[config.mk]
export PLATFORM = ihp-sg13g2
export DESIGN_NAME = fetch_queue
export DESIGN_NICKNAME = d
export VERILOG_FILES = /design/src/rtl/fetch_queue.sv
export SDC_FILE = /design/constraint.sdc
export NUM_CORES = 1
export LEC_CHECK = 0
export ABC_AREA = 1
export BUFFER_PORTS_ARGS = -buffer_cell sg13g2_buf_2
export CAP_MARGIN = 20
export CORE_MARGIN = 25
export CORE_UTILIZATION = 61
export DETAILED_ROUTE_END_ITERATION = 10
export GPL_TIMING_DRIVEN = 1
export HOLD_SLACK_MARGIN = 0.12
export PLACE_DENSITY = 0.83
export SLEW_MARGIN = 0
export SYNTH_ARGS = -nofsm -noshare
export SYNTH_HDL_FRONTEND = slang
export SYNTH_SLANG_ARGS = --single-unit
[constraint.sdc]
create_clock -name clk -period 3.4 [get_ports clk]
set_input_delay 0.51 -clock clk [delete_from_list [all_inputs] [get_ports clk]]
set_output_delay 0.51 -clock clk [all_outputs]
set_load 0.01 [all_outputs]
[src/rtl/fetch_queue.sv]
// fetch_queue: instruction fetch buffer that feeds a dual-issue decode stage.
//
// Accepts 64-bit fetch packets (two 32-bit instructions plus a per-half valid
// mask). Each valid half is stored in a circular buffer of DEPTH entries of
// {instr, pc}. The two oldest entries are presented to decode each cycle.
// Slots that hold no instruction drive instr=0 and pc=0, which decode treats
// as a flush bubble.
//
// Ports:
//   clk, rst_n            clock, asynchronous active-low reset
//   flush_i               redirect: empties the queue, drops same-cycle traffic
//   fetch_valid_i/_ready_o/_pc_i/_instr_i/_mask_i   fetch packet handshake
//   dec_instr0/1_o, dec_pc0/1_o, dec_valid0/1_o     decode slots (0 = oldest)
//   dec_take_i            number of slots decode consumes this cycle (0..2)
//   count_o               current occupancy
//
// Optional feature (macro FETCHQ_BYPASS_EN): when the queue is empty, an
// accepted packet is forwarded to the decode slots in the same cycle; only the
// entries decode does not take that cycle are written into storage.
module fetch_queue #(
  parameter int unsigned DEPTH = 8,
  parameter int unsigned PC_W  = 32
) (
  input  logic                   clk,
  input  logic                   rst_n,
  input  logic                   flush_i,
  input  logic                   fetch_valid_i,
  output logic                   fetch_ready_o,
  input  logic [PC_W-1:0]        fetch_pc_i,
  input  logic [63:0]            fetch_instr_i,
  input  logic [1:0]             fetch_mask_i,
  output logic [31:0]            dec_instr0_o,
  output logic [PC_W-1:0]        dec_pc0_o,
  output logic                   dec_valid0_o,
  output logic [31:0]            dec_instr1_o,
  output logic [PC_W-1:0]        dec_pc1_o,
  output logic                   dec_valid1_o,
  input  logic [1:0]             dec_take_i,
  output logic [$clog2(DEPTH):0] count_o
);

  localparam int unsigned AW = $clog2(DEPTH);
  localparam int unsigned CW = AW + 1;

  logic [31:0]     r_instr [DEPTH];
  logic [PC_W-1:0] r_pc    [DEPTH];
  logic [AW-1:0]   r_head;
  logic [AW-1:0]   r_tail;
  logic [CW-1:0]   r_count;

  logic            w_enq;
  logic [1:0]      w_push_n;
  logic [31:0]     w_push_instr [2];
  logic [PC_W-1:0] w_push_pc    [2];
  logic            w_bypass;
  logic [CW-1:0]   w_avail;
  logic [1:0]      w_take;
  logic [1:0]      w_pop;
  logic [1:0]      w_skip;
  logic [1:0]      w_wr_n;
  logic [AW-1:0]   w_head1;

  // Ready depends on registered occupancy only, so a full packet always fits.
  assign fetch_ready_o = (r_count <= CW'(DEPTH - 2));
  assign w_enq         = fetch_valid_i && fetch_ready_o && !flush_i;
  assign count_o       = r_count;
  assign w_head1       = r_head + AW'(1);

  // Compact the valid halves into program order: entry 0 is the oldest.
  always_comb begin
    w_push_n        = {1'b0, fetch_mask_i[0]} + {1'b0, fetch_mask_i[1]};
    w_push_instr[0] = fetch_mask_i[0] ? fetch_instr_i[31:0] : fetch_instr_i[63:32];
    w_push_pc[0]    = fetch_mask_i[0] ? fetch_pc_i : fetch_pc_i + PC_W'(4);
    w_push_instr[1] = fetch_instr_i[63:32];
    w_push_pc[1]    = fetch_pc_i + PC_W'(4);
  end

`ifdef FETCHQ_BYPASS_EN
  assign w_bypass = w_enq && (r_count == '0) && (w_push_n != 2'd0);
`else
  assign w_bypass = 1'b0;
`endif

  // Entries visible to decode this cycle: bypassed packet or stored entries.
  assign w_avail = w_bypass ? CW'(w_push_n) : r_count;

  always_comb begin
    w_take = (dec_take_i == 2'd3) ? 2'd2 : dec_take_i;
    if (CW'(w_take) > w_avail) begin
      w_pop = w_avail[1:0];
    end else begin
      w_pop = w_take;
    end
    // Bypassed entries taken by decode this cycle are never written.
    w_skip = w_bypass ? w_pop : 2'd0;
    w_wr_n = w_enq ? (w_push_n - w_skip) : 2'd0;
  end

  always_comb begin
    dec_valid0_o = 1'b0;
    dec_instr0_o = '0;
    dec_pc0_o    = '0;
    dec_valid1_o = 1'b0;
    dec_instr1_o = '0;
    dec_pc1_o    = '0;
    if (w_bypass) begin
      dec_valid0_o = 1'b1;
      dec_instr0_o = w_push_instr[0];
      dec_pc0_o    = w_push_pc[0];
      if (w_push_n == 2'd2) begin
        dec_valid1_o = 1'b1;
        dec_instr1_o = w_push_instr[1];
        dec_pc1_o    = w_push_pc[1];
      end
    end else begin
      if (r_count != '0) begin
        dec_valid0_o = 1'b1;
        dec_instr0_o = r_instr[r_head];
        dec_pc0_o    = r_pc[r_head];
      end
      if (r_count >= CW'(2)) begin
        dec_valid1_o = 1'b1;
        dec_instr1_o = r_instr[w_head1];
        dec_pc1_o    = r_pc[w_head1];
      end
    end
  end

  always_ff @(posedge clk or negedge rst_n) begin
    if (!rst_n) begin
      r_head  <= '0;
      r_tail  <= '0;
      r_count <= '0;
    end else if (flush_i) begin
      r_head  <= '0;
      r_tail  <= '0;
      r_count <= '0;
    end else begin
      // Bypassed pops come straight from the packet, not from storage.
      r_head  <= r_head + (w_bypass ? AW'(0) : AW'(w_pop));
      r_tail  <= r_tail + AW'(w_wr_n);
      r_count <= r_count + (w_enq ? CW'(w_push_n) : CW'(0)) - CW'(w_pop);
    end
  end

  // Storage needs no reset; occupancy alone decides what is valid.
  always_ff @(posedge clk) begin
    if (w_wr_n != 2'd0) begin
      r_instr[r_tail] <= w_push_instr[w_skip[0]];
      r_pc[r_tail]    <= w_push_pc[w_skip[0]];
    end
    if (w_wr_n == 2'd2) begin
      r_instr[r_tail + AW'(1)] <= w_push_instr[1];
      r_pc[r_tail + AW'(1)]    <= w_push_pc[1];
    end
  end

  // Decode must never take more than is visible, and never 3.
  a_take_legal: assert property (@(posedge clk) disable iff (!rst_n)
    !flush_i |-> ((dec_take_i != 2'd3) && (CW'(dec_take_i) <= w_avail)));

endmodule
======== Word level (Yosys, flattened, before mapping) ========
Memory sizes are Yosys's and may differ from the RTL's.
Index checks and enable logic that the tools add are counted.
word-level totals
  bits in registers ....................... 10
  bits in writable memories ............... 512
  input port bits ......................... 104
  output and inout port bits .............. 135
  logic and storage cells ................. 42
  memories ................................ 2
memory list
  memory   depth  bits a word  read ports  clocked after Yosys merged registers in  write ports  line  source
  r_instr  8      32           2           0                                        2            45    logic [31:0] r_instr [DEPTH];
  r_pc     8      32           2           0                                        2            46    logic [PC_W-1:0] r_pc [DEPTH];
operators by class
  add/subtract/negate cells ............... 8
  magnitude comparators ................... 3
  eq/ne operators ......................... 2
  muxes and demuxes ....................... 19
  reduce and logical (&&, ||, !) cells .... 5
operators with widths
  kind                                                            number
  2-to-1 mux 32 bit                                               6
  adder 32 x 3 -> 32 bit, second input constant                   1
  2-to-1 mux 2 bit                                                4
  adder 3 x 1 -> 3 bit, second input constant                     2
  adder 3 x 2 -> 3 bit                                            2
  2-to-1 mux 1 bit                                                6
  2-to-1 mux 3 bit                                                2
  adder 4 x 2 -> 4 bit                                            1
  == test 2 bit, second input constant                            2
  >= comparator 4 x 2 -> 1 bit, second input constant             1
  > comparator 2 x 4 -> 1 bit                                     1
  less-or-equal comparator 4 x 3 -> 1 bit, second input constant  1
  2-to-1 mux 4 bit                                                1
  nonzero test 4 bit                                              1
  subtractor 4 x 2 -> 4 bit                                       1
  adder 1 x 1 -> 2 bit                                            1
  logical AND 1 bit                                               2
  nonzero test 2 bit                                              1
  logical NOT 1 bit                                               1

======== Longest topological paths before layout ========
Gate-level depths: netlist of the first run.
  depth in word-level cells ............... 7
  depth in mapped cells ................... 25
  gate-level depth less buffers ........... 18

======== Worst setup path before layout of the first run ========
Ideal clock, no wire load.
  kind .................................... input to register
  start point ............................. in fetch_pc_i[4]
  end point ............................... mem r_pc[1][28]
  library setup time ...................... 126 ps
  arrival time ............................ 2553 ps
  required time ........................... 3274 ps
  slack ................................... 721 ps
  stages on the path ...................... 21
  buffers on the path ..................... 7
  cell sequence ........................... buf_2 > inv_1 > nor3_2 > nand4_1 > buf_4 > nor3_2 > nand4_1 > buf_4 > nor3_2 > nand4_1 > buf_4 > nor3_2 > nand3_1 > buf_4 > nor2_2 > nand2_2 > xnor2_1 > buf_4 > o21ai_1 > buf_8 > o21ai_1
RTL lines
  what                line  source
  start: declaration  29    input logic [PC_W-1:0] fetch_pc_i,
  end: declaration    46

======== Final worst setup path of the first run ========
  start point ............................. reg r_head[1]
  end point ............................... out dec_pc1_o[22]
between the ends
  longest elaborated chain between the ends .. 3
RTL lines
  what                      line  source
  start: declaration        47    logic [AW-1:0] r_head;
  start signal: assignment  140   r_head <= r_head + (w_bypass ? AW'(0) : AW'(w_pop));
  adder 3 x 1 -> 3 bit      67    assign w_head1 = r_head + AW'(1);
  memory read (8 x 32 bit)  -
  2-to-1 mux 32 bit         121   if (r_count >= CW'(2)) begin
  end: declaration          36    output logic [PC_W-1:0] dec_pc1_o,
Every way passes these cells.

==> flow_summary.toml, run 1 <==
[setup_path]
cp-end-kind = "output port"
cp_max_fo = 8
crit_slowest_cell = "dfrbpq_1"
cp.required_ns = 2.89
path_delay_family = "buffers and inverters"
path_cells = "nand2_2 -> inv_1 -> buf_1 -> buf_1 -> buf_1 -> buf_1 -> buf_1 -> a22oi_1 -> and2_1 -> a221oi_1 -> buf_2"
setup.worst_path.start_class = "flip-flop"
path_buf_inv = 7
crit_path_frequent_cell = "buf_1"
slowest_delay_ns = 0.32
worstSetupPathType = "flip-flop to output port"
worstPathArrival_ns = 2.72

[floorplanning]
die_x_um = 349
die_y_um = 349
tap_cells = 0
core_area_mm2 = 0.0879
ios = 239
dieArea_mm2 = 0.122
start_util = 0.620
rows = 78

[pwr]
seqPwrFrac = 0.437
leakage_nw = 1810
power_frac_comb = 0.306
p_int_mw = 16.8
netSwitchingFraction = 0.307
p_sw_mw = 7.43
pwr-share-clk = 0.257
ir_drop_v = 0.00638
p_total_mw = 24.2
pwr_density_cell_mw_per_mm2 = 370

[logic_synthesis]
ys_warn_count = 1
synth_area_mm2 = 0.0544
postSynthCellCount = 3668
ys_seq_area_frac = 0.470
synth_seq_cells = 522
avgSynthCellArea_um2 = 14.8
netlist-cell-type-count = 30

[place]
gp_congestion = 0.540
pre_cts_ws_ns = -0.241
portBuffers = 238
dp_hpwl_um = 126000

[drt]
ant_nets = 0
drcViolationCount = 0
drtIter0Drc = 4174
vias_per_cell = 7.37
wl_per_cell_um = 36.6
via_count = 34000
first_pass_iters = 5
wl_um = 169000

[clock_network]
clk_pin_slew_ns = 0.03
clockBufferDepth = 3
htreeDepth = 4
clockRootBuffer = "buf_16"
clkSinkCount = 522
cts_tree = "done"
insertion_delay_ns = 0.33
hold_buffers = 0
numCtsBuffers = 83

[timing]
worstMarginPinSlew_ns = 0.595
maxSlewViolCount = 0
max_slew_margin = 0.763
finalCriticalPeriod_ns = 3.23
setup_viol = 0
drv_fanout = 1
hold_viol = 0
clock-skew-final_ns = 0.00669
rsz0062_at_grt = "no"
period_share = 0.949
fmax_ghz = 0.310
layout_setup_ws_ns = 0.175

[finish]
area_growth_pct = 20.3
drive_above_1_share = 0.0852
diodes = 0
nNetsFinal = 4706
utilization = 0.745

[outcome]
violations = "fanout limit"
status = "complete, but fails checks"

[worst_hold_path]
hold_class = "flip-flop to flip-flop"

[run]
maxCapViolations = 0

[global_route]
track_usage = 0.175
antenna_found_initial = 0
grt_pass1_vias = 31500
grt_pass1_wl_um = 247000
overflow = 0
grt_max_degree = 17
==> flip-flops by register name, indices dropped and copies added (netlist names) <==
name     cells
r_tail       3
count_o      4
r_head       3
r_pc       256
r_instr    256
==> worst paths after layout <==
path	from	slack (ns)	end	cells after the start
worst max-delay path	r_head[1]	0.17	dec_pc1_o[22]	11
worst min-delay path	r_instr[5][18]	0.31	r_instr[5][18]	2
worst max register to register	count_o[0]	0.76	r_instr[4][19]	11
worst min register to register	r_instr[5][18]	0.31	r_instr[5][18]	2
max in group asynchronous	rst_n	2.74	r_head[0]	2
min in group asynchronous	rst_n	0.35	count_o[2]	1
==> worst register-to-register path: stages, from the launching register on <==
cell	delay, ns
dfrbpq_1	0.21
and3_1	0.11
nor2_1	0.07
nand3_1	0.12
inv_1	0.05
o21ai_1	0.07
buf_1	0.16
nor2_1	0.50
nor2_1	0.37
inv_1	0.38
buf_1	0.35
o21ai_1	0.11
==> through the flow <==
stage               hold WS, ns  setup TNS [ns]  instances  area, um2
floorplan                 0.284               0       4179      58200
CTS                       0.277               0       4612      65400
detailed placement        0.303           -1.76       4514      61000
finish                    0.314               0       4615      65500
global placement          0.299          -0.823       4514      61000
global route              0.268               0       4615      65500
==> cells by family after synthesis <==
family | share of synthesized area
AOI/OAI and AO/OA | 0.292
and+or+nand+nor | 0.128
buffers and inverters | 0.0974
DFF | 0.470
xor gates and xnor gates | 0.00613
muxes | 0.00633
other | 0.000133
==> layout by cell type, fill, tap and decap left out, drive strengths merged <==
| cell type | netlist | final |
|---|---|---|
| nand3 | 164 | 164 |
| and3 | 65 | 65 |
| nand4 | 24 | 24 |
| nor3 | 23 | 23 |
| o21ai | 461 | 461 |
| a22oi | 702 | 702 |
| tiehi | 1 | 512 |
| xnor2 | 16 | 16 |
| nand2b | 69 | 69 |
| nor2b | 15 | 15 |
| dfrbpq | 522 | 522 |
| xor2 | 7 | 7 |
| and2 | 18 | 18 |
| mux2 | 19 | 19 |
| inv | 351 | 351 |
| nor2 | 171 | 171 |
| nand2 | 266 | 266 |
| a221oi | 188 | 188 |
| a21o | 16 | 16 |
| buf | 445 | 881 |
| a21oi | 125 | 125 |
==> cell type report <==
type,instances,area (um2)
Tie cell,512,3720
Sequential cell,522,25600
Timing Repair Buffer,783,6260
Inverter,351,1920
Multi-Input combinational cell,2349,23600
Clock buffer,98,4450
Fill cell,3950,22400
==> layer usage <==
layer	routed length (um)	up-vias	track usage
Metal4	21100	203	0.0208
Metal5	1960	-	0.00269
Metal1	-	15100	-
Metal2	69700	15700	0.401
Metal3	76300	2987	0.287
==> power by group through the flow <==
stage	combinational [mW]	sequential (mW)	clock, mW
6_report	7.42	10.6	6.22
5_1_grt	8.02	10.7	6.38
4_1_cts	7.26	10.5	6.16
3_5_place_dp	7.19	10.6	0
3_3_place_gp	7.04	10.6	0
2_1_floorplan	4.24	10.3	0
==> Yosys cell counts, drive strengths merged <==
master,n,share of area
a21o,16,0.0037
a21oi,125,0.021
a221oi,188,0.050
a22oi,702,0.14
and2,18,0.0030
and3,65,0.015
buf,445,0.062
dfrbpq,522,0.47
inv,351,0.035
mux2,19,0.0063
nand2,266,0.036
nand2b,69,0.012
nand3,164,0.027
nand4,24,0.0048
nor2,171,0.023
nor2b,15,0.0026
nor3,23,0.0045
o21ai,461,0.077
tiehi,1,0.00013
xnor2,16,0.0043
xor2,7,0.0019
==> what timing repair did <==
action | 4_1_cts | 5_1_grt
resized for setup | 0 | 1
endpoints found under the setup margin | 0 | 13
setup buffers | 0 | 3
(Power assumes the default switching activity.)
==> run 2: changes to the inputs <==
--- a/config.mk
+++ b/config.mk
@@ -9,11 +9,11 @@
 export BUFFER_PORTS_ARGS = -buffer_cell sg13g2_buf_2
 export CAP_MARGIN = 20
 export CORE_MARGIN = 25
-export CORE_UTILIZATION = 61
+export CORE_UTILIZATION = 55
 export DETAILED_ROUTE_END_ITERATION = 10
 export GPL_TIMING_DRIVEN = 1
 export HOLD_SLACK_MARGIN = 0.12
-export PLACE_DENSITY = 0.83
+export PLACE_DENSITY = 0.79
 export SLEW_MARGIN = 0
 export SYNTH_ARGS = -nofsm -noshare
 export SYNTH_HDL_FRONTEND = slang
==> constraint.sdc (replaced) <==
create_clock -name clk -period 2.7 [get_ports clk]
set_input_delay 0.405 -clock clk [delete_from_list [all_inputs] [get_ports clk]]
set_output_delay 0.405 -clock clk [all_outputs]
set_load 0.01 [all_outputs]
==> run 2 against run 1 <==
The flow still finishes with violations (fanout limit). Utilization shrank 6.5 points. Via count down 0.93%. First-iteration DRC count decreased by 2.6%. Critical path type is now input pin to flip-flop. Die area up 9.3%. Clock skew up 0.0052 ns. Largest cell class unchanged. Critical endpoint is now r_pc[0][30].
==> flow_summary.toml, run 2 (synthesis results as in run 1) <==
[pwr]
pwr-share-clk = 0.257
p_sw_mw = 9.37
p_int_mw = 21.2
pwr_density_cell_mw_per_mm2 = 462
ir_drop_v = 0.0199
leakage_nw = 2340
netSwitchingFraction = 0.307
power_frac_comb = 0.308
seqPwrFrac = 0.435

[drt]
first_pass_iters = 5
drcViolationCount = 0
vias_per_cell = 7.22
wl_per_cell_um = 36.7
wl_um = 171000
drtIter0Drc = 4065
ant_nets = 0
via_count = 33700

[timing]
rsz0062_at_grt = "yes"
max_slew_margin = 0.765
setup_viol = 0
period_share = 0.975
fmax_ghz = 0.380
worstMarginPinSlew_ns = 0.590
drv_fanout = 1
finalCriticalPeriod_ns = 2.63
whs_ns = 0.235
clock-skew-final_ns = 0.0119
hold_viol = 0
maxSlewViolCount = 0

[clock_network]
clockRootBuffer = "buf_16"
clk_pin_slew_ns = 0.03
numCtsBuffers = 83
htreeDepth = 4
clockBufferDepth = 3
hold_buffers = 0
clkSinkCount = 522
cts_tree = "done"
insertion_delay_ns = 0.34

[setup_path]
cp-endpoint = "r_pc[0][30]"
rr_endpoint = "r_pc[6][2]"
rr_worst_depth = 11
reg2reg_from = "count_o[0]"
r2r_setup_slack_ns = 0.30
cp.required_ns = 2.91
cp_max_fo = 5
critPathLaunch = "fetch_pc_i[3]"
worstSetupPathType = "input pin to flip-flop"
setup.worst_path.start_class = "input pin"
worstPathArrival_ns = 2.84
cp-end-kind = "flip-flop"

[floorplanning]
dieArea_mm2 = 0.133
start_util = 0.560
core_area_mm2 = 0.0973
die_x_um = 365
die_y_um = 365
tap_cells = 0
ios = 239
rows = 82

[global_route]
grt_pass1_wl_um = 248000
grt_max_degree = 17
track_usage = 0.162
grt_pass1_vias = 31500
overflow = 0
antenna_found_initial = 0

[worst_hold_path]
hold_class = "input pin to asynchronous set/reset pin"

[finish]
instances_no_fill = 4667
utilization = 0.680
mostFrequentLayoutCells = "702 x a22oi_1, 522 x dfrbpq_1, 516 x buf_1"
diodes = 0
drive_above_1_share = 0.0969
layout_commonest_cell = "a22oi_1"
area_growth_pct = 21.5
nNetsFinal = 4758

[place]
dp_hpwl_um = 129000
portBuffers = 238
dp_cells = 4558
gp_congestion = 0.546

[outcome]
violations = "fanout limit"
status = "complete, but fails checks"

[run]
maxCapViolations = 0
-- run 2: power groups by stage --
stage	Sequential [mW]	Clock (mW)	Combinational [mW]
6_report	13.3	7.84	9.41
3_3_place_gp	13.3	0	8.98
3_5_place_dp	13.3	0	9.13
5_1_grt	13.4	8.05	10.2
4_1_cts	13.2	7.77	9.20
2_1_floorplan	13.0	0	5.34
-- run 2: metal layers --
metal   up-vias  routed length (um)  global-route usage
Metal4      155               19200              0.0147
Metal5        -                1330             0.00144
Metal2    15600               70600               0.365
Metal1    15200                   -                   -
Metal3     2643               80200               0.278
-- run 2: how the worst min path moves through the flow --
stage	start	end	depth (start not counted)
after global routing	rst_n	count_o[3]	1
after CTS	rst_n	count_o[2]	1
after global placement	r_pc[7][18]	r_pc[7][18]	2
after detailed placement	r_instr[6][22]	r_instr[6][22]	2
after floorplan	r_pc[0][31]	r_pc[0][31]	2
final	rst_n	count_o[2]	1
-- run 2: what timing repair did --
action / CTS / global route
setup buffers: 0 / 11
resized for setup: 0 / 22
endpoints found under the setup margin: 0 / 106
-- run 2: per-stage QoR --
stage                     total power [mW]  TNS, ns  area [um2]  worst slack, ns
after floorplan                       18.3        0       58200            0.126
after global placement                22.3   -10.76       61500           -0.246
after detailed placement              22.4   -14.83       61500           -0.306
after CTS                             30.2        0       65900           0.0262
after global routing                  31.6   -0.186       66100          -0.0414
final                                 30.5        0       66100           0.0663
-- run 2: layout make-up --
type | instances | area, um2
sequential | 522 | 25600
clock buffer | 98 | 4450
tie | 512 | 3720
timing repair buffer | 835 | 6900
inverter | 351 | 1920
multi-input combinational | 2349 | 23600
fill | 4756 | 31200
-- run 2: critical path, stage by stage --
cell     delay [ns]
buf_16         0.05
nand2_2        0.07
nor3_2         0.09
nand4_1        0.31
buf_2          0.18
nor3_2         0.11
nand4_1        0.19
nor3_2         0.18
nand4_1        0.14
buf_4          0.13
nor3_2         0.08
nand3_1        0.09
buf_4          0.10
nor3_2         0.12
nand2_2        0.07
buf_1          0.08
nand2_2        0.06
nand2_2        0.05
o21ai_1        0.10
buf_4          0.18
o21ai_1        0.06
==> run 3: changes to the inputs <==
--- a/config.mk
+++ b/config.mk
@@ -8,7 +8,7 @@
 export ABC_AREA = 1
 export BUFFER_PORTS_ARGS = -buffer_cell sg13g2_buf_2
 export CAP_MARGIN = 20
-export CORE_MARGIN = 25
+export CORE_MARGIN = 20
 export CORE_UTILIZATION = 55
 export DETAILED_ROUTE_END_ITERATION = 10
 export GPL_TIMING_DRIVEN = 1
==> run 3 against run 2 <==
The flow still finishes with violations (fanout limit). Critical path depth increased by 2. Cell count grew 0.15%. Register-to-register slack worse by 0.03 ns. Routed wire length up 0.19%. Worst setup slack better by 0.020 ns. Critical path type unchanged. Largest power group unchanged.
==> flow_summary.toml, run 3 (synthesis results as in run 1) <==
[outcome]
status = "complete, but fails checks"
violations = "fanout limit"

[floorplanning]
die_x_um = 355
tap_cells = 0
core_area_mm2 = 0.0975
die_y_um = 355
start_util = 0.559
rows = 82
ios = 239
dieArea_mm2 = 0.126

[drt]
vias_per_cell = 7.19
wl_metal3_um = 81800
via_count = 33600
first_pass_iters = 5
drtIter0Drc = 3540
drcViolationCount = 0
wl_per_cell_um = 36.7
wl_metal2_um = 69800
ant_nets = 0
wl_um = 172000
wl_metal4_um = 18200

[setup_path]
worstPathArrival_ns = 2.82
rr_endpoint = "r_instr[0][11]"
cp.required_ns = 2.91
reg2reg_from = "count_o[0]"
worstSetupPathType = "input pin to flip-flop"
cp-end-kind = "flip-flop"
cp_max_fo = 8
rr_worst_depth = 10
r2r_setup_slack_ns = 0.27
setup.worst_path.start_class = "input pin"

[global_route]
antenna_found_initial = 0
overflow = 0
grt_pass1_vias = 31600
track_usage = 0.170
grt_pass1_wl_um = 248000
grt_max_degree = 17

[finish]
layout_commonest_cell = "a22oi_1"
fin_area_mm2 = 0.0662
instances_no_fill = 4674
diodes = 0
nNetsFinal = 4765
mostFrequentLayoutCells = "702 x a22oi_1, 522 x dfrbpq_1, 514 x buf_1"
area_growth_pct = 21.7
drive_above_1_share = 0.100

[clock_network]
clk_pin_slew_ns = 0.03
htreeDepth = 4
hold_buffers = 0
clockRootBuffer = "buf_16"
clockBufferDepth = 3
numCtsBuffers = 83
insertion_delay_ns = 0.34
clkSinkCount = 522
cts_tree = "done"

[pwr]
power_frac_comb = 0.311
seqPwrFrac = 0.433
ir_drop_v = 0.00939
pwr_density_cell_mw_per_mm2 = 463
netSwitchingFraction = 0.308
pwr-share-clk = 0.256
p_sw_mw = 9.46
leakage_nw = 2350
p_int_mw = 21.2
p_total_mw = 30.7

[place]
dp_hpwl_um = 127000
pre_cts_ws_ns = -0.266
portBuffers = 238
dpl-instance-area_mm2 = 0.0616
gp_congestion = 0.548
dp_cells = 4570

[timing]
worstMarginPinSlew_ns = 0.650
clock-skew-final_ns = 0.0104
drv_fanout = 1
setup_viol = 0
whs_ns = 0.245
max_slew_margin = 0.741
rsz0062_at_grt = "yes"
fmax_ghz = 0.383
hold_viol = 0
layout_setup_ws_ns = 0.0864
period_share = 0.968
finalCriticalPeriod_ns = 2.61
maxSlewViolCount = 0

[run]
maxCapViolations = 0

[worst_hold_path]
hold_class = "input pin to asynchronous set/reset pin"
-- run 3: worst max-delay path by stage --
| stage | slack (ns) | to | start | cells after the start |
|---|---|---|---|---|
| final | 0.09 | r_pc[0][29] | fetch_pc_i[5] | 23 |
| after CTS | 0.05 | dec_instr0_o[22] | r_head[0] | 10 |
| after global routing | -0.06 | r_pc[0][29] | fetch_pc_i[3] | 23 |
| after global placement | -0.22 | r_pc[5][29] | fetch_pc_i[3] | 22 |
| after floorplan | 0.13 | r_pc[1][28] | fetch_pc_i[4] | 21 |
| after detailed placement | -0.27 | r_pc[1][31] | fetch_pc_i[4] | 19 |
-- run 3: cell type report --
cell class	count	area, um2
multi-input combinational	2349	23600
sequential	522	25600
timing repair buffer	842	6980
fill	4744	31200
inverter	351	1920
tie	512	3720
clock buffer	98	4450
-- run 3: layer usage --
metal | GRT usage | part of all wire | vias up
Metal1 | - | - | 15200
Metal2 | 0.371 | 0.41 | 15600
Metal3 | 0.295 | 0.48 | 2638
Metal4 | 0.0194 | 0.11 | 146
Metal5 | 0.00366 | 0.011 | -
-- run 3: repair_timing --
item / 4_1_cts / 5_1_grt
setup endpoints to repair: 3 / 87
gates resized for setup: 3 / 35
pin swaps: 0 / 8
setup buffers: 0 / 6
hold endpoints to repair: 0 / 0
-- run 3: power groups by stage --
stage | clock (mW) | combinational, mW | sequential [mW]
after floorplan | 0 | 5.34 | 13.0
after global placement | 0 | 9.05 | 13.3
after detailed placement | 0 | 9.21 | 13.3
after CTS | 7.77 | 9.31 | 13.2
after global routing | 8.05 | 10.3 | 13.4
final | 7.85 | 9.55 | 13.3
-- run 3: critical path: stages --
cell and delay, ns:
buf_2 0.07, inv_2 0.03, nor3_2 0.11, nand4_1 0.31
buf_2 0.17, nor3_2 0.10, nand4_1 0.12, buf_2 0.11
nor3_2 0.09, nand4_1 0.17, buf_2 0.14, nor3_2 0.10
nand3_1 0.09, buf_4 0.10, nor2_2 0.09, nand2_2 0.08
nor2_2 0.07, nor2_2 0.04, nor2_2 0.11, nand2_2 0.07
nand2_2 0.13, nand2_2 0.08, nand2_2 0.04
-- run 3: through the flow --
stage,setup TNS (ns),utilization
2_1_floorplan,0,-
3_3_place_gp,-10.16,0.632
3_5_place_dp,-13.70,0.632
4_1_cts,0,0.678
5_1_grt,-0.885,0.680
6_report,0,0.680
